--- config.mk ---
export PLATFORM = ihp-sg13g2
export DESIGN_NAME = pc_fetch_unit
export DESIGN_NICKNAME = d
export VERILOG_FILES = /design/src/rtl/pipeline_pkg.sv /design/src/rtl/if_id_reg.sv /design/src/rtl/pc_fetch_unit.sv
export SDC_FILE = /design/constraint.sdc
export NUM_CORES = 1
export LEC_CHECK = 0
export ABC_AREA = 1
export BUFFER_PORTS_ARGS = -buffer_cell sg13g2_buf_2
export CELL_PAD_IN_SITES_DETAIL_PLACEMENT = 0
export CELL_PAD_IN_SITES_GLOBAL_PLACEMENT = 2
export CORE_MARGIN = 25
export CORE_UTILIZATION = 38
export DETAILED_ROUTE_END_ITERATION = 12
export PLACE_DENSITY_LB_ADDON = 0.1
export RECOVER_POWER = 50
export SYNTH_ARGS = -nofsm -noshare
export SYNTH_HDL_FRONTEND = slang
export SYNTH_HIERARCHICAL = 1
export SYNTH_SLANG_ARGS = --single-unit
--- constraint.sdc ---
create_clock -name Clk -period 4.1 [get_ports Clk]
set_clock_uncertainty 0.1 [all_clocks]
set_input_delay 0.205 -clock Clk [delete_from_list [all_inputs] [get_ports Clk]]
set_output_delay 0.205 -clock Clk [all_outputs]
set_load 0.05 [all_outputs]
--- src/rtl/pipeline_pkg.sv ---
// -----------------------------------------------------------------------------
// pipeline_pkg
// Shared definitions for the 5-stage MIPS pipeline front end.
//   DEFAULT_RESET_PC : PC loaded on reset unless the fetch unit overrides it
//   NOP_INSTR        : instruction word presented in ID for a bubble
//   if_id_t          : IF/ID pipeline-register bundle (instr, pc_plus4, valid)
// -----------------------------------------------------------------------------
package pipeline_pkg;

    localparam logic [31:0] DEFAULT_RESET_PC = 32'h0000_0000;
    localparam logic [31:0] NOP_INSTR        = 32'h0000_0000;

    typedef struct packed {
        logic [31:0] instr;
        logic [31:0] pc_plus4;
        logic        valid;
    } if_id_t;

    // Force a branch/jump target onto a word boundary.
    function automatic logic [31:0] word_align(input logic [31:0] addr);
        return {addr[31:2], 2'b00};
    endfunction

endpackage

--- src/rtl/if_id_reg.sv ---
// -----------------------------------------------------------------------------
// if_id_reg
// IF/ID pipeline register with three controls, evaluated in priority order:
//   i_load   : capture i_data
//   i_hold   : keep current contents
//   i_bubble : insert a bubble (NOP_INSTR, valid=0, pc_plus4 kept)
// With no control asserted the register holds.
// Ports:
//   i_clk    in  clock, rising edge
//   i_rst_n  in  synchronous active-low reset, clears the whole bundle
//   i_load, i_hold, i_bubble  in  controls above
//   i_data   in  bundle to capture
//   o_data   out registered IF/ID bundle
// -----------------------------------------------------------------------------
module if_id_reg
    import pipeline_pkg::*;
(
    input  logic   i_clk,
    input  logic   i_rst_n,
    input  logic   i_load,
    input  logic   i_hold,
    input  logic   i_bubble,
    input  if_id_t i_data,
    output if_id_t o_data
);

    if_id_t r_ifid_p1;

    always_ff @(posedge i_clk) begin
        if (!i_rst_n) begin
            r_ifid_p1 <= '0;
        end else if (i_load) begin
            r_ifid_p1 <= i_data;
        end else if (i_hold) begin
            r_ifid_p1 <= r_ifid_p1;
        end else if (i_bubble) begin
            r_ifid_p1.instr <= NOP_INSTR;
            r_ifid_p1.valid <= 1'b0;
        end
    end

    assign o_data = r_ifid_p1;

endmodule

--- src/rtl/pc_fetch_unit.sv ---
// -----------------------------------------------------------------------------
// pc_fetch_unit
// Instruction-fetch stage: owns the PC, issues instruction-memory fetches and
// loads the IF/ID register. A redirect arriving while memory has not yet
// returned the current fetch is parked in a one-entry pending buffer and
// applied when that fetch completes; its returned instruction is discarded.
//
// Configuration macro: BRANCH_DELAY_SLOT_EN
//   defined   : FlushID tied to 0 (instruction in ID runs as the delay slot)
//   undefined : FlushID = PCSrc & ~PendValid & Rst
//
// Ports:
//   Clk          in   clock, rising edge
//   Rst          in   synchronous active-low reset
//   Stall        in   hazard stall, holds PC and IF/ID
//   PCSrc        in   redirect request
//   PCNew[31:0]  in   redirect target (low two bits ignored, flagged)
//   IMemReady    in   Instruction valid for IMemAddr this cycle
//   Instruction  in   instruction-memory read data
//   IMemReq      out  fetch request (follows Rst)
//   IMemAddr     out  current PC
//   Instr_ID     out  IF/ID instruction
//   PCPlus4_ID   out  IF/ID PC+4
//   Valid_ID     out  IF/ID holds a real instruction
//   FlushID      out  combinational squash request for ID/EX
//   AlignErr     out  one-cycle pulse for an accepted misaligned target
// -----------------------------------------------------------------------------
module pc_fetch_unit
    import pipeline_pkg::*;
#(
    parameter logic [31:0] RESET_PC = DEFAULT_RESET_PC
) (
    input  logic        Clk,
    input  logic        Rst,
    input  logic        Stall,
    input  logic        PCSrc,
    input  logic [31:0] PCNew,
    input  logic        IMemReady,
    input  logic [31:0] Instruction,
    output logic        IMemReq,
    output logic [31:0] IMemAddr,
    output logic [31:0] Instr_ID,
    output logic [31:0] PCPlus4_ID,
    output logic        Valid_ID,
    output logic        FlushID,
    output logic        AlignErr
);

    logic [31:0] r_pc;
    logic [31:0] r_pend_pc;
    logic        r_pend_valid;
    logic        r_align_err;

    logic        w_accept;
    logic [31:0] w_target;
    logic [31:0] w_pc_plus4;
    logic        w_load;
    logic        w_hold;
    logic        w_bubble;
    if_id_t      w_ifid_d;
    if_id_t      w_ifid_q;

    // A younger redirect seen while one is parked lies on the squashed path.
    assign w_accept   = PCSrc & ~r_pend_valid;
    assign w_target   = word_align(PCNew);
    assign w_pc_plus4 = r_pc + 32'd4;

    // IF/ID controls. Redirects beat Stall since the stalled ID op is wrong-path;
    // a parked redirect keeps IF/ID frozen until memory answers.
    assign w_load   = ~w_accept & ~r_pend_valid & ~Stall & IMemReady;
    assign w_hold   = r_pend_valid ? ~IMemReady : (~w_accept & Stall);
    assign w_bubble = ~w_load & ~w_hold;

    assign w_ifid_d.instr    = Instruction;
    assign w_ifid_d.pc_plus4 = w_pc_plus4;
    assign w_ifid_d.valid    = 1'b1;

    // ---- IF stage: PC and pending-redirect buffer ----
    always_ff @(posedge Clk) begin
        if (!Rst) begin
            r_pc         <= RESET_PC;
            r_pend_valid <= 1'b0;
            r_pend_pc    <= '0;
            r_align_err  <= 1'b0;
        end else begin
            r_align_err <= w_accept & (PCNew[1:0] != 2'b00);
            if (w_accept) begin
                if (IMemReady) begin
                    r_pc <= w_target;
                end else begin
                    r_pend_valid <= 1'b1;
                    r_pend_pc    <= w_target;
                end
            end else if (r_pend_valid) begin
                if (IMemReady) begin
                    r_pc         <= r_pend_pc;
                    r_pend_valid <= 1'b0;
                end
            end else if (!Stall && IMemReady) begin
                r_pc <= w_pc_plus4;
            end
        end
    end

    // ---- IF/ID boundary ----
    if_id_reg u_if_id_reg (
        .i_clk    (Clk),
        .i_rst_n  (Rst),
        .i_load   (w_load),
        .i_hold   (w_hold),
        .i_bubble (w_bubble),
        .i_data   (w_ifid_d),
        .o_data   (w_ifid_q)
    );

    assign IMemReq    = Rst;
    assign IMemAddr   = r_pc;
    assign Instr_ID   = w_ifid_q.instr;
    assign PCPlus4_ID = w_ifid_q.pc_plus4;
    assign Valid_ID   = w_ifid_q.valid;
    assign AlignErr   = r_align_err;

`ifdef BRANCH_DELAY_SLOT_EN
    assign FlushID = 1'b0;
`else
    assign FlushID = PCSrc & ~r_pend_valid & Rst;
`endif

endmodule

==> metrics, run 1 <==
routed wl Metal4=approximately 260 um; Crit path arrival time=~3600 ps; HP Class=in2reg; Die Wd=around 220 um; n_taps=0; post-synthesis instance area=~11,000 um^2; category of the critical setup timing path=reg2reg; Setup crit start=IMemAddr[2]; Worst-path clk slew=about 20 ps; setup ws final=roughly 680 ps; grt ovf=0; most frequent cells after synthesis=dfrbpq_1, a21oi_1, inv_1, o21ai_1, nand2_1; Iter 0 DRT Violations=264; largest fanout on the critical path=7; CTS sink cnt=roughly 130; Peak VDD IR=around 0.0024 V; violated checks=max-fanout violations; post-CTS setup buffers=0; top cell type's share of synthesized area=54.6%; reg-to-reg startpoint=IMemAddr[2]; final wirelength=about 28,000 um; top post-synthesis cells by area=dfrbpq_1, a21oi_1, o21ai_1, a221oi_1, inv_1; setup TNS=0 ps; Skew-Pair Late Insertion Delay=~370 ps; DRC violations left=0; ys flop type=dfrbpq_1; Mapped Cells=roughly 680; port bufs=roughly 170; Final Max Tran Viols=0; CTS tree=built; flop-to-flop setup slack=roughly 680 ps; Seq/Total Area, Yosys=54.6%; max-fanout violation count=1; CTS Buf Count=approximately 50; Max-Cap Viols=0; number of synthesized register bits=roughly 130; Final Setup Violations=0; vias in the first global route=roughly 6.4k; pwr dens=around 230 nW/um^2; period utilization=a little over four fifths; Metal2 Wirelength=13,800 um; Die Footprint=approximately 50,000 um^2; final std cells w/o fill=1,116; slew margin rel.=approximately two thirds; Total GRT Usage=under 10%; first-pass GRT wire length=43,300 um; Metal3 wire length=14,000 um; status=complete, but fails checks; count leader, synth=dfrbpq_1; Worst setup SP type=flip-flop; RSZ-0062 raised after global routing=false; Starting Density=between 30% and 40%; synth unique cells=27; CP required=4250 ps; nets=~1.2k; htree depth=5; antenna viol nets, final=0; Final Hold Vio Count=0; FF+latch area=a little over 6000 um^2; post-placement cell area=approximately 14,000 um^2; leak pwr=0.918 uW; number of antenna violations at the first check in global routing=0; Top-Level Pins=169; share of cells above drive strength 1=between 10% and 20%; # resized after CTS=0; clk buf depth=3; root buffer cell=buf_8; Synth Area per Inst=around 17 um^2; HP Start=PCSrc; Worst Setup End Kind=flip-flop; largest net degree at the start of global routing=17; min cycle time layout=between 3000 and 4000 ps; Layout Cell Area excl Fill=approximately 16,000 um^2; Core Footprint=between 20,000 and 30,000 um^2; Routability Congestion=between 0.5 and 0.6; dpl hpwl=22,600 um; placed insts=~1,000; die height=223 um; Slew @ Worst Pin=~800 ps; vias per cell=between 5 and 6; fmax=just under 0.3 GHz; Synth-to-Final Area Change=41.4%; leading area contributor after synthesis=dfrbpq_1; Synth warnings=4; Via Count=between 5k and 6k; Fill cells=approximately 1.7k; wire per inst=25.2 um; area occupied by multi-input gates=roughly 4000 um^2; ANT cells=0; total power=approximately 3700 uW; DRT Pass-1 Iters=4; row cnt=45; pre-CTS WS=between 900 and 1000 ps
cell type report:
| type | instances | area share, % |
|---|---|---|
| flip-flops and latches | 127 | 38.6 |
| tie cells | 132 | 5.94 |
| clock buffers | 49 | 9.33 |
| repair buffers | 310 | 18.6 |
| multi-input cells | 403 | 24.2 |
| clock inverters | 1 | 0.0338 |
| inverters | 94 | 3.30 |
worst paths after layout:
check                                               to  cells after the start
worst max-delay path            u_if_id_reg/o_data[31]                     15
worst min register to register           r_pend_pc[29]                      2
worst min-delay path                       IMemAddr[2]                      6
worst max register to register  u_if_id_reg/o_data[31]                     15
state kept, by name, summed over array words and instances (netlist names):
name / count
AlignErr: 1
u_if_id_reg/o_data: 65
r_pend_pc: 30
r_pend_valid: 1
IMemAddr: 30
placed cells by master, fill, tap and decap left out, drive strengths merged, types with 8 or more instances in the layout:
| cell | n |
|---|---|
| a21oi | 115 |
| a221oi | 47 |
| buf | 290 |
| dfrbpq | 127 |
| dlygate4sd3 | 69 |
| inv | 95 |
| nand2 | 68 |
| nand3 | 40 |
| nor2b | 10 |
| nor3 | 8 |
| o21ai | 81 |
| tiehi | 128 |
| xnor2 | 13 |
what timing repair did:
| action | CTS | global route |
|---|---|---|
| hold buffers | 69 | 0 |
| endpoints found under the hold margin | 69 | 0 |
| setup endpoints to repair | 0 | 0 |
logic make-up after synthesis:
logic type                Yosys count  synth area share [%]
AOI/OAI and AO/OA                 243                  21.6
DFF                               127                  54.6
xor gates and xnor gates           15                  1.91
buffers and inverters             151                  10.9
other                               3                 0.191
and+or+nand+nor                   145                  10.8
report_power, final:
group | internal (uW) | switching (uW)
Sequential | 1760 | 27.5
Combinational | 114 | 225
Clock | 1150 | 458
worst max-delay path, stage by stage, from the launching register on:
cell and delay, ps:
dfrbpq_1 230, nand2_1 150, nor3_1 260, nand4_1 340, nor3_2 220, nand4_1 290, nor3_2 190, nand4_1 280
nor3_2 220, nand4_1 300, nor3_2 280, nand3_1 180, nand2_1 80, and2_1 90, inv_1 30, a21oi_1 60
metal layers:
metal,up-vias,share of wire [%],track usage (%)
Metal3,45,50,13.6
Metal4,0,0.91,0.0863
Metal2,2629,49,16.7
Metal1,3186,-,-
Metal5,-,0,0
through the flow:
stage / hold WS (ps) / utilization [%]
detailed placement: 180 / 46.7
CTS: 114 / 55.6
floorplan: 164 / -
finish: 137 / 55.0
global placement: 176 / 46.7
global route: 163 / 55.0
No activity file was read; power rests on OpenSTA's default activity.
==> run 2, diff against run 1 <==
- CORE_UTILIZATION: 38 -> 35
- clock period: 4.1 -> 3.2 ns (I/O delays scaled with it)
==> run 2 against run 1 <==
  * The flow still finishes with violations (max-fanout violations)
  * Hold slack got worse by 74 ps
  * Sequential power rose by 28%
  * Routed wire length rose by 2.0%
  * Critical path depth rose by 1
  * Critical path type unchanged
  * Largest cell class unchanged
  * Largest power group unchanged
  * Highest routed layer unchanged
==> metrics, run 2 (synthesis gave the netlist of run 1 again) <==
htree depth=5 (unchanged); CTS sink cnt=127 (unchanged); largest fanout on the critical path=7 (unchanged); setup TNS=0 ps (unchanged); Slew @ Worst Pin=329 ps (was 813 ps); Starting Density=35.7% (was 38.9%); final wirelength=28,700 um (was 28,100 um); status=complete, but fails checks (unchanged); share of cells above drive strength 1=11.5% (was 11.2%); Metal2 GRT Util=16.3% (was 16.7%); number of antenna violations at the first check in global routing=0 (unchanged); # resized after CTS=0 (unchanged); dpl hpwl=23,000 um (was 22,600 um); fraction of power spent switching nets=19.2% (was 19.0%); Layout Cell Area excl Fill=16,200 um^2 (was 16,100 um^2); Largest register FFs=65 (unchanged); Fill cells=1,884 (was 1,700); Worst-path clk slew=20 ps (about the same); category of the critical setup timing path=reg2reg (unchanged); root buffer cell=buf_8 (unchanged); cell internal pwr=3880 uW (was 3030 uW); port bufs=166 (unchanged); clk buf depth=3 (unchanged); Skew-Pair Late Insertion Delay=370 ps (about the same); Crit path arrival time=3020 ps (was 3570 ps); Synth-to-Final Area Change=41.8% (was 41.4%); slew margin rel.=86.9% (was 67.6%); largest net degree at the start of global routing=17 (unchanged); Die Wd=231 um (was 223 um); max-fanout violation count=1 (unchanged); Top-Level Pins=169 (unchanged); most common cell after layout, fill and taps aside=buf_1 (unchanged); Final Hold Vio Count=0 (unchanged); leak pwr=1.09 uW (was 0.918 uW); min cycle time layout=2880 ps (was 3420 ps); antenna viol nets, final=0 (unchanged); CP required=3340 ps (was 4250 ps); vias per cell=5.28 (was 5.25); CTS tree=built (unchanged); Final Setup Violations=0 (unchanged); HP Class=in2reg (unchanged); CTS Buf Count=49 (unchanged); ANT cells=0 (unchanged); nets=1,191 (was 1,186); row cnt=47 (was 45); fmax=0.347 GHz (was 0.292 GHz); vias in the first global route=6,341 (was 6,416); Peak VDD IR=0.00521 V (was 0.00238 V); Core Footprint=32,000 um^2 (was 29,300 um^2); fin util=50.6% (was 55.0%); wire per inst=25.6 um (was 25.2 um); pwr dens=297 nW/um^2 (was 232 nW/um^2); Worst Setup End Kind=flip-flop (unchanged); GRT busiest layer=Metal2 (unchanged); RSZ-0062 raised after global routing=false (unchanged); Die Footprint=53,100 um^2 (was 49,800 um^2); first-pass GRT wire length=44,200 um (was 43,300 um); Iter 0 DRT Violations=193 (was 264); Worst setup SP type=flip-flop (unchanged); violated checks=max-fanout violations (unchanged); Routability Congestion=0.556 (was 0.561); post-placement cell area=13,700 um^2 (about the same); Logic pwr share=9.1% (about the same); P_sw=920 uW (was 711 uW); Metal3 GRT Util=12.7% (was 13.6%); Total GRT Usage=7.19% (was 7.54%); GRT Metal4 Usage=0% (was 0.0863%); period utilization=89.9% (was 83.4%); DRT Pass-1 Iters=4 (unchanged); die height=231 um (was 223 um); Clk pwr share=43.2% (was 43.1%); Via Count=5,922 (was 5,860); total power=4800 uW (was 3740 uW); Final Max Tran Viols=0 (unchanged); sequential share of power=47.7% (was 47.8%); Max-Cap Viols=0 (unchanged); grt ovf=0 (unchanged); n_taps=0 (unchanged); most frequent cells in the layout=buf_1, tiehi, dfrbpq_1 (unchanged); DRC violations left=0 (unchanged)
run 2: cell count changes in the layout (fill, tap and decap cells not counted):
cell,change
buf_1,+5
dlygate4sd3_1,-2
buf_2,+1
buf_8,+1
nand2_1,-1
nand2_2,+1
nor3_1,-1
nor3_2,+1
run 2: final cells by class:
type                    count  area, um^2  share of cell area (%)
clock buffers              49        1500                    9.30
clock inverters             1        5.44                  0.0337
inverters                  94         532                    3.29
multi-input cells         403        3910                    24.2
flip-flops and latches    127        6220                    38.5
tie cells                 132         958                    5.92
repair buffers            315        3040                    18.8
run 2: path summary, 6_finish.rpt:
| check | depth (start not counted) | from | to | slack, ps |
|---|---|---|---|---|
| worst max-delay path | 16 | IMemAddr[2] | u_if_id_reg/o_data[32] | 320 |
| worst min-delay path | 6 | PCSrc | IMemAddr[2] | 60 |
| worst max register to register | 16 | IMemAddr[2] | u_if_id_reg/o_data[32] | 320 |
| worst min register to register | 2 | r_pend_pc[9] | r_pend_pc[9] | 180 |
run 2: power by group through the flow:
stage          combinational [uW]  sequential (uW)  clock [uW]
2_1_floorplan                 181             2390           0
3_3_place_gp                  402             2300           0
3_5_place_dp                  403             2310           0
4_1_cts                       455             2290        2110
5_1_grt                       484             2300        2190
6_report                      437             2290        2070
run 2: timing repair:
action                                  CTS  global route
endpoints found under the hold margin    79             0
hold buffers                             67             0
endpoints found under the setup margin    0             8
setup buffers                             0             3
run 2: per-layer routing:
layer   vias to the layer above  routed length (um)
Metal5                        -                   0
Metal4                        0                 302
Metal3                       49               14300
Metal2                     2686               14100
Metal1                     3187                   -
run 2: critical path, stage by stage, from the launching register on:
cell and delay (ps):
dfrbpq_1 240, nand2_2 100, nor3_2 140, nand4_1 280
nor3_2 200, nand4_1 170, nor3_2 160, nand4_1 180
nor3_2 190, nand4_1 300, nor3_2 170, buf_8 120
nand3_1 120, nand2b_1 80, and2_1 90, inv_1 30
a21oi_1 60
run 2: per-stage QoR:
stage          setup WS [ps]  cells  hold WS [ps]
2_1_floorplan            394    813           119
3_3_place_gp             371   1001           176
3_5_place_dp             213   1001           178
4_1_cts                  215   1118          45.2
5_1_grt                 13.1   1121          89.0
6_report                 322   1121          62.6
==> run 3, diff against run 2 <==
- ABC_AREA: 1 -> default
- CORE_UTILIZATION: 35 -> 37
==> run 3 against run 2 <==
  * The flow still finishes with violations (max-fanout violations)
  * Sequential share of layout area shrank 3.7 points
  * Clock-buffer cell count is the same
  * Routed wire length grew 19%
  * Critical path depth shrank 7
  * Critical endpoint is now u_if_id_reg/o_data[59]
  * Highest routed layer is now Metal5
==> metrics, run 3 <==
status=complete, but fails checks (unchanged); violated checks=max-fanout violations (unchanged); Seq/Total Area, Yosys=46.7% (was 54.6%); Core Footprint=35,000 um^2 (was 32,000 um^2); max-fanout violation count=1 (unchanged); ANT cells=0 (unchanged); most common cell after layout, fill and taps aside=buf_1 (unchanged); largest net degree at the start of global routing=17 (unchanged); Peak VDD IR=0.0126 V (was 0.00521 V); Max-Cap Viols=0 (unchanged); vias in the first global route=7,188 (was 6,341); Layout Cell Area excl Fill=17,900 um^2 (was 16,200 um^2); CTS Buf Count=49 (unchanged); DRC violations left=0 (unchanged); leak pwr=1.18 uW (was 1.09 uW); Worst-path clk slew=20 ps (about the same); fin util=51.0% (was 50.6%); CTS tree=built (unchanged); Slowest-stage cell, CP=nor2_1 (was nand4_1); CTS sink cnt=127 (unchanged); Die Footprint=57,500 um^2 (was 53,100 um^2); CP Cell Sequence=nor2_1 > nand2_1 > nor2_1 > buf_8 > buf_1 > nor2b_1 > a22oi_1 > nor2b_1 > dlygate4sd3_1 (was nand2_2 > nor3_2 > nand4_1 > nor3_2 > nand4_1 > nor3_2 > nand4_1 > nor3_2 > nand4_1 > nor3_2 > buf_8 > nand3_1 > nand2b_1 > and2_1 > inv_1 > a21oi_1); row cnt=49 (was 47); HP Start=PCSrc (unchanged); post-synthesis instance area=13,300 um^2 (was 11,400 um^2); total power=4780 uW (was 4800 uW); Starting Density=38.1% (was 35.7%); Crit path arrival time=2380 ps (was 3020 ps); most frequent cells after synthesis=dfrbpq_1, nor2b_1, nand2_1, and2_1, mux2_1 (was dfrbpq_1, a21oi_1, inv_1, o21ai_1, nand2_1); top post-synthesis cells by area=dfrbpq_1, mux2_1, nor2b_1, a22oi_1, and2_1 (was dfrbpq_1, a21oi_1, o21ai_1, a221oi_1, inv_1); Hold Crit Depth=3 (was 6); port bufs=166 (unchanged); n_taps=0 (unchanged); share of cells above drive strength 1=10.6% (was 11.5%); post-placement cell area=15,500 um^2 (was 13,700 um^2); number of antenna violations at the first check in global routing=0 (unchanged); flop-to-flop setup slack=970 ps (was 320 ps); Slew @ Worst Pin=534 ps (was 329 ps); reg-to-reg startpoint=r_pend_valid (was IMemAddr[2]); htree depth=5 (unchanged); Final Hold Vio Count=0 (unchanged); RSZ-0062 raised after global routing=false (unchanged); Routability Congestion=0.563 (was 0.556); vias per cell=5.46 (was 5.28); category of the critical setup timing path=reg2reg (unchanged); DRT Pass-1 Iters=4 (unchanged); critical path's largest stage delay=400 ps (was 300 ps); first-pass GRT wire length=50,900 um (was 44,200 um); HP Class=in2reg (unchanged); die height=240 um (was 231 um); ys flop type=dfrbpq_1 (unchanged); largest fanout on the critical path=8 (was 7); Synth Area per Inst=16.8 um^2 (was 16.7 um^2); grt ovf=0 (unchanged); count leader, synth=dfrbpq_1 (unchanged); Skew-Pair Late Insertion Delay=370 ps (about the same); wire per inst=27.9 um (was 25.6 um); dpl hpwl=26,700 um (was 23,000 um); Worst Setup End Kind=flip-flop (unchanged); slew margin rel.=78.7% (was 86.9%); Synth-to-Final Area Change=34.1% (was 41.8%); Die Wd=240 um (was 231 um); Worst setup SP type=flip-flop (unchanged); Synth warnings=4 (unchanged); final wirelength=34,100 um (was 28,700 um); min cycle time layout=2230 ps (was 2880 ps); worst hold slack=58.4 ps (was 62.6 ps); top cell type's share of synthesized area=46.7% (was 54.6%); synth unique cells=33 (was 27); pwr dens=267 nW/um^2 (was 297 nW/um^2); nets=1,291 (was 1,191); Mapped Cells=795 (was 684); CP required=3350 ps (was 3340 ps); Largest register FFs=65 (unchanged); Top-Level Pins=169 (unchanged); Via Count=6,665 (was 5,922); setup TNS=0 ps (unchanged); Final Max Tran Viols=0 (unchanged); antenna viol nets, final=0 (unchanged); WHS Endpoint=r_pend_valid (was IMemAddr[2]); clk buf depth=3 (unchanged); fmax=0.449 GHz (was 0.347 GHz); period utilization=69.6% (was 89.9%); Final Setup Violations=0 (unchanged); Total GRT Usage=7.82% (was 7.19%); leading area contributor after synthesis=dfrbpq_1 (unchanged); root buffer cell=buf_8 (unchanged); Iter 0 DRT Violations=243 (was 193); number of synthesized register bits=127 (unchanged); most frequent cells in the layout=buf_1, tiehi, dfrbpq_1 (unchanged); FF-to-FF path depth=9 (was 16); reg2reg end=u_if_id_reg/o_data[59] (was u_if_id_reg/o_data[32]); Fill cells=2,066 (was 1,884)
run 3: changes by cell type in the layout (fill, tap and decap cells not counted), sizes merged, moves of 36 or more:
cell	previous run	this run
a22oi	0	45
inv	95	23
and2	6	52
a21oi	115	46
nor2b	10	80
mux2	0	51
o21ai	81	45
run 3: cells by family (layout without fill, tap and decap cells):
logic type / count (synthesis) / after routing / synth area share [%]
and+or+nand+nor: 328 / 328 / 22.5
AOI/OAI and AO/OA: 158 / 158 / 12.1
DFF: 127 / 127 / 46.7
buffers and inverters: 99 / 396 / 8.44
muxes: 51 / 51 / 6.94
xor gates and xnor gates: 29 / 29 / 3.16
other: 3 / 132 / 0.163
run 3: per-stage QoR:
stage | instances | setup WS (ps)
after floorplan | 924 | 1510
after global placement | 1104 | 1110
after detailed placement | 1104 | 1170
after CTS | 1221 | 962
after global routing | 1221 | 788
final | 1221 | 974
run 3: cell type report:
| type | instances | area, um^2 | area share, % |
|---|---|---|---|
| Sequential cell | 127 | 6220 | 34.8 |
| Multi-Input combinational cell | 566 | 5960 | 33.4 |
| Timing Repair Buffer | 324 | 3110 | 17.4 |
| Clock buffer | 49 | 1500 | 8.41 |
| Tie cell | 132 | 958 | 5.36 |
| Inverter | 22 | 120 | 0.670 |
| Clock inverter | 1 | 5.44 | 0.0304 |
run 3: worst max-delay path by stage:
| stage | start | end | slack (ps) | cells past startpoint |
|---|---|---|---|---|
| final | r_pend_valid | u_if_id_reg/o_data[59] | 970 | 9 |
| after global routing | r_pend_valid | u_if_id_reg/o_data[58] | 790 | 9 |
| after CTS | r_pend_valid | u_if_id_reg/o_data[59] | 960 | 9 |
| after detailed placement | r_pend_valid | u_if_id_reg/o_data[63] | 1170 | 9 |
| after global placement | r_pend_valid | u_if_id_reg/o_data[25] | 1110 | 7 |
| after floorplan | IMemAddr[11] | u_if_id_reg/o_data[17] | 1510 | 9 |
run 3: where the power goes:
group	internal (uW)	switching (uW)	total (uW)
Sequential	2220	31.0	2250
Combinational	177	255	433
Clock	1480	613	2090
run 3: repair_timing:
| item | in CTS | in global routing |
|---|---|---|
| hold buffers | 67 | 0 |
| gates resized for setup | 0 | 0 |
| endpoints found under the hold margin | 71 | 0 |
| endpoints found under the setup margin | 0 | 0 |
| setup buffers | 0 | 0 |
run 3: metal layers:
layer | track usage [%] | vias up | wire (um)
Metal5 | 0 | - | 8
Metal4 | 0 | 3 | 689
Metal3 | 14.3 | 101 | 17300
Metal2 | 17.3 | 2993 | 16100
Metal1 | - | 3568 | -
run 3: worst max-delay path, delay by kind of cell (launching register included):
family / cells / cell delay [ps]
compound gates: 1 / 80
buf+inv: 3 / 730
simple gates: 5 / 980
flops: 1 / 210
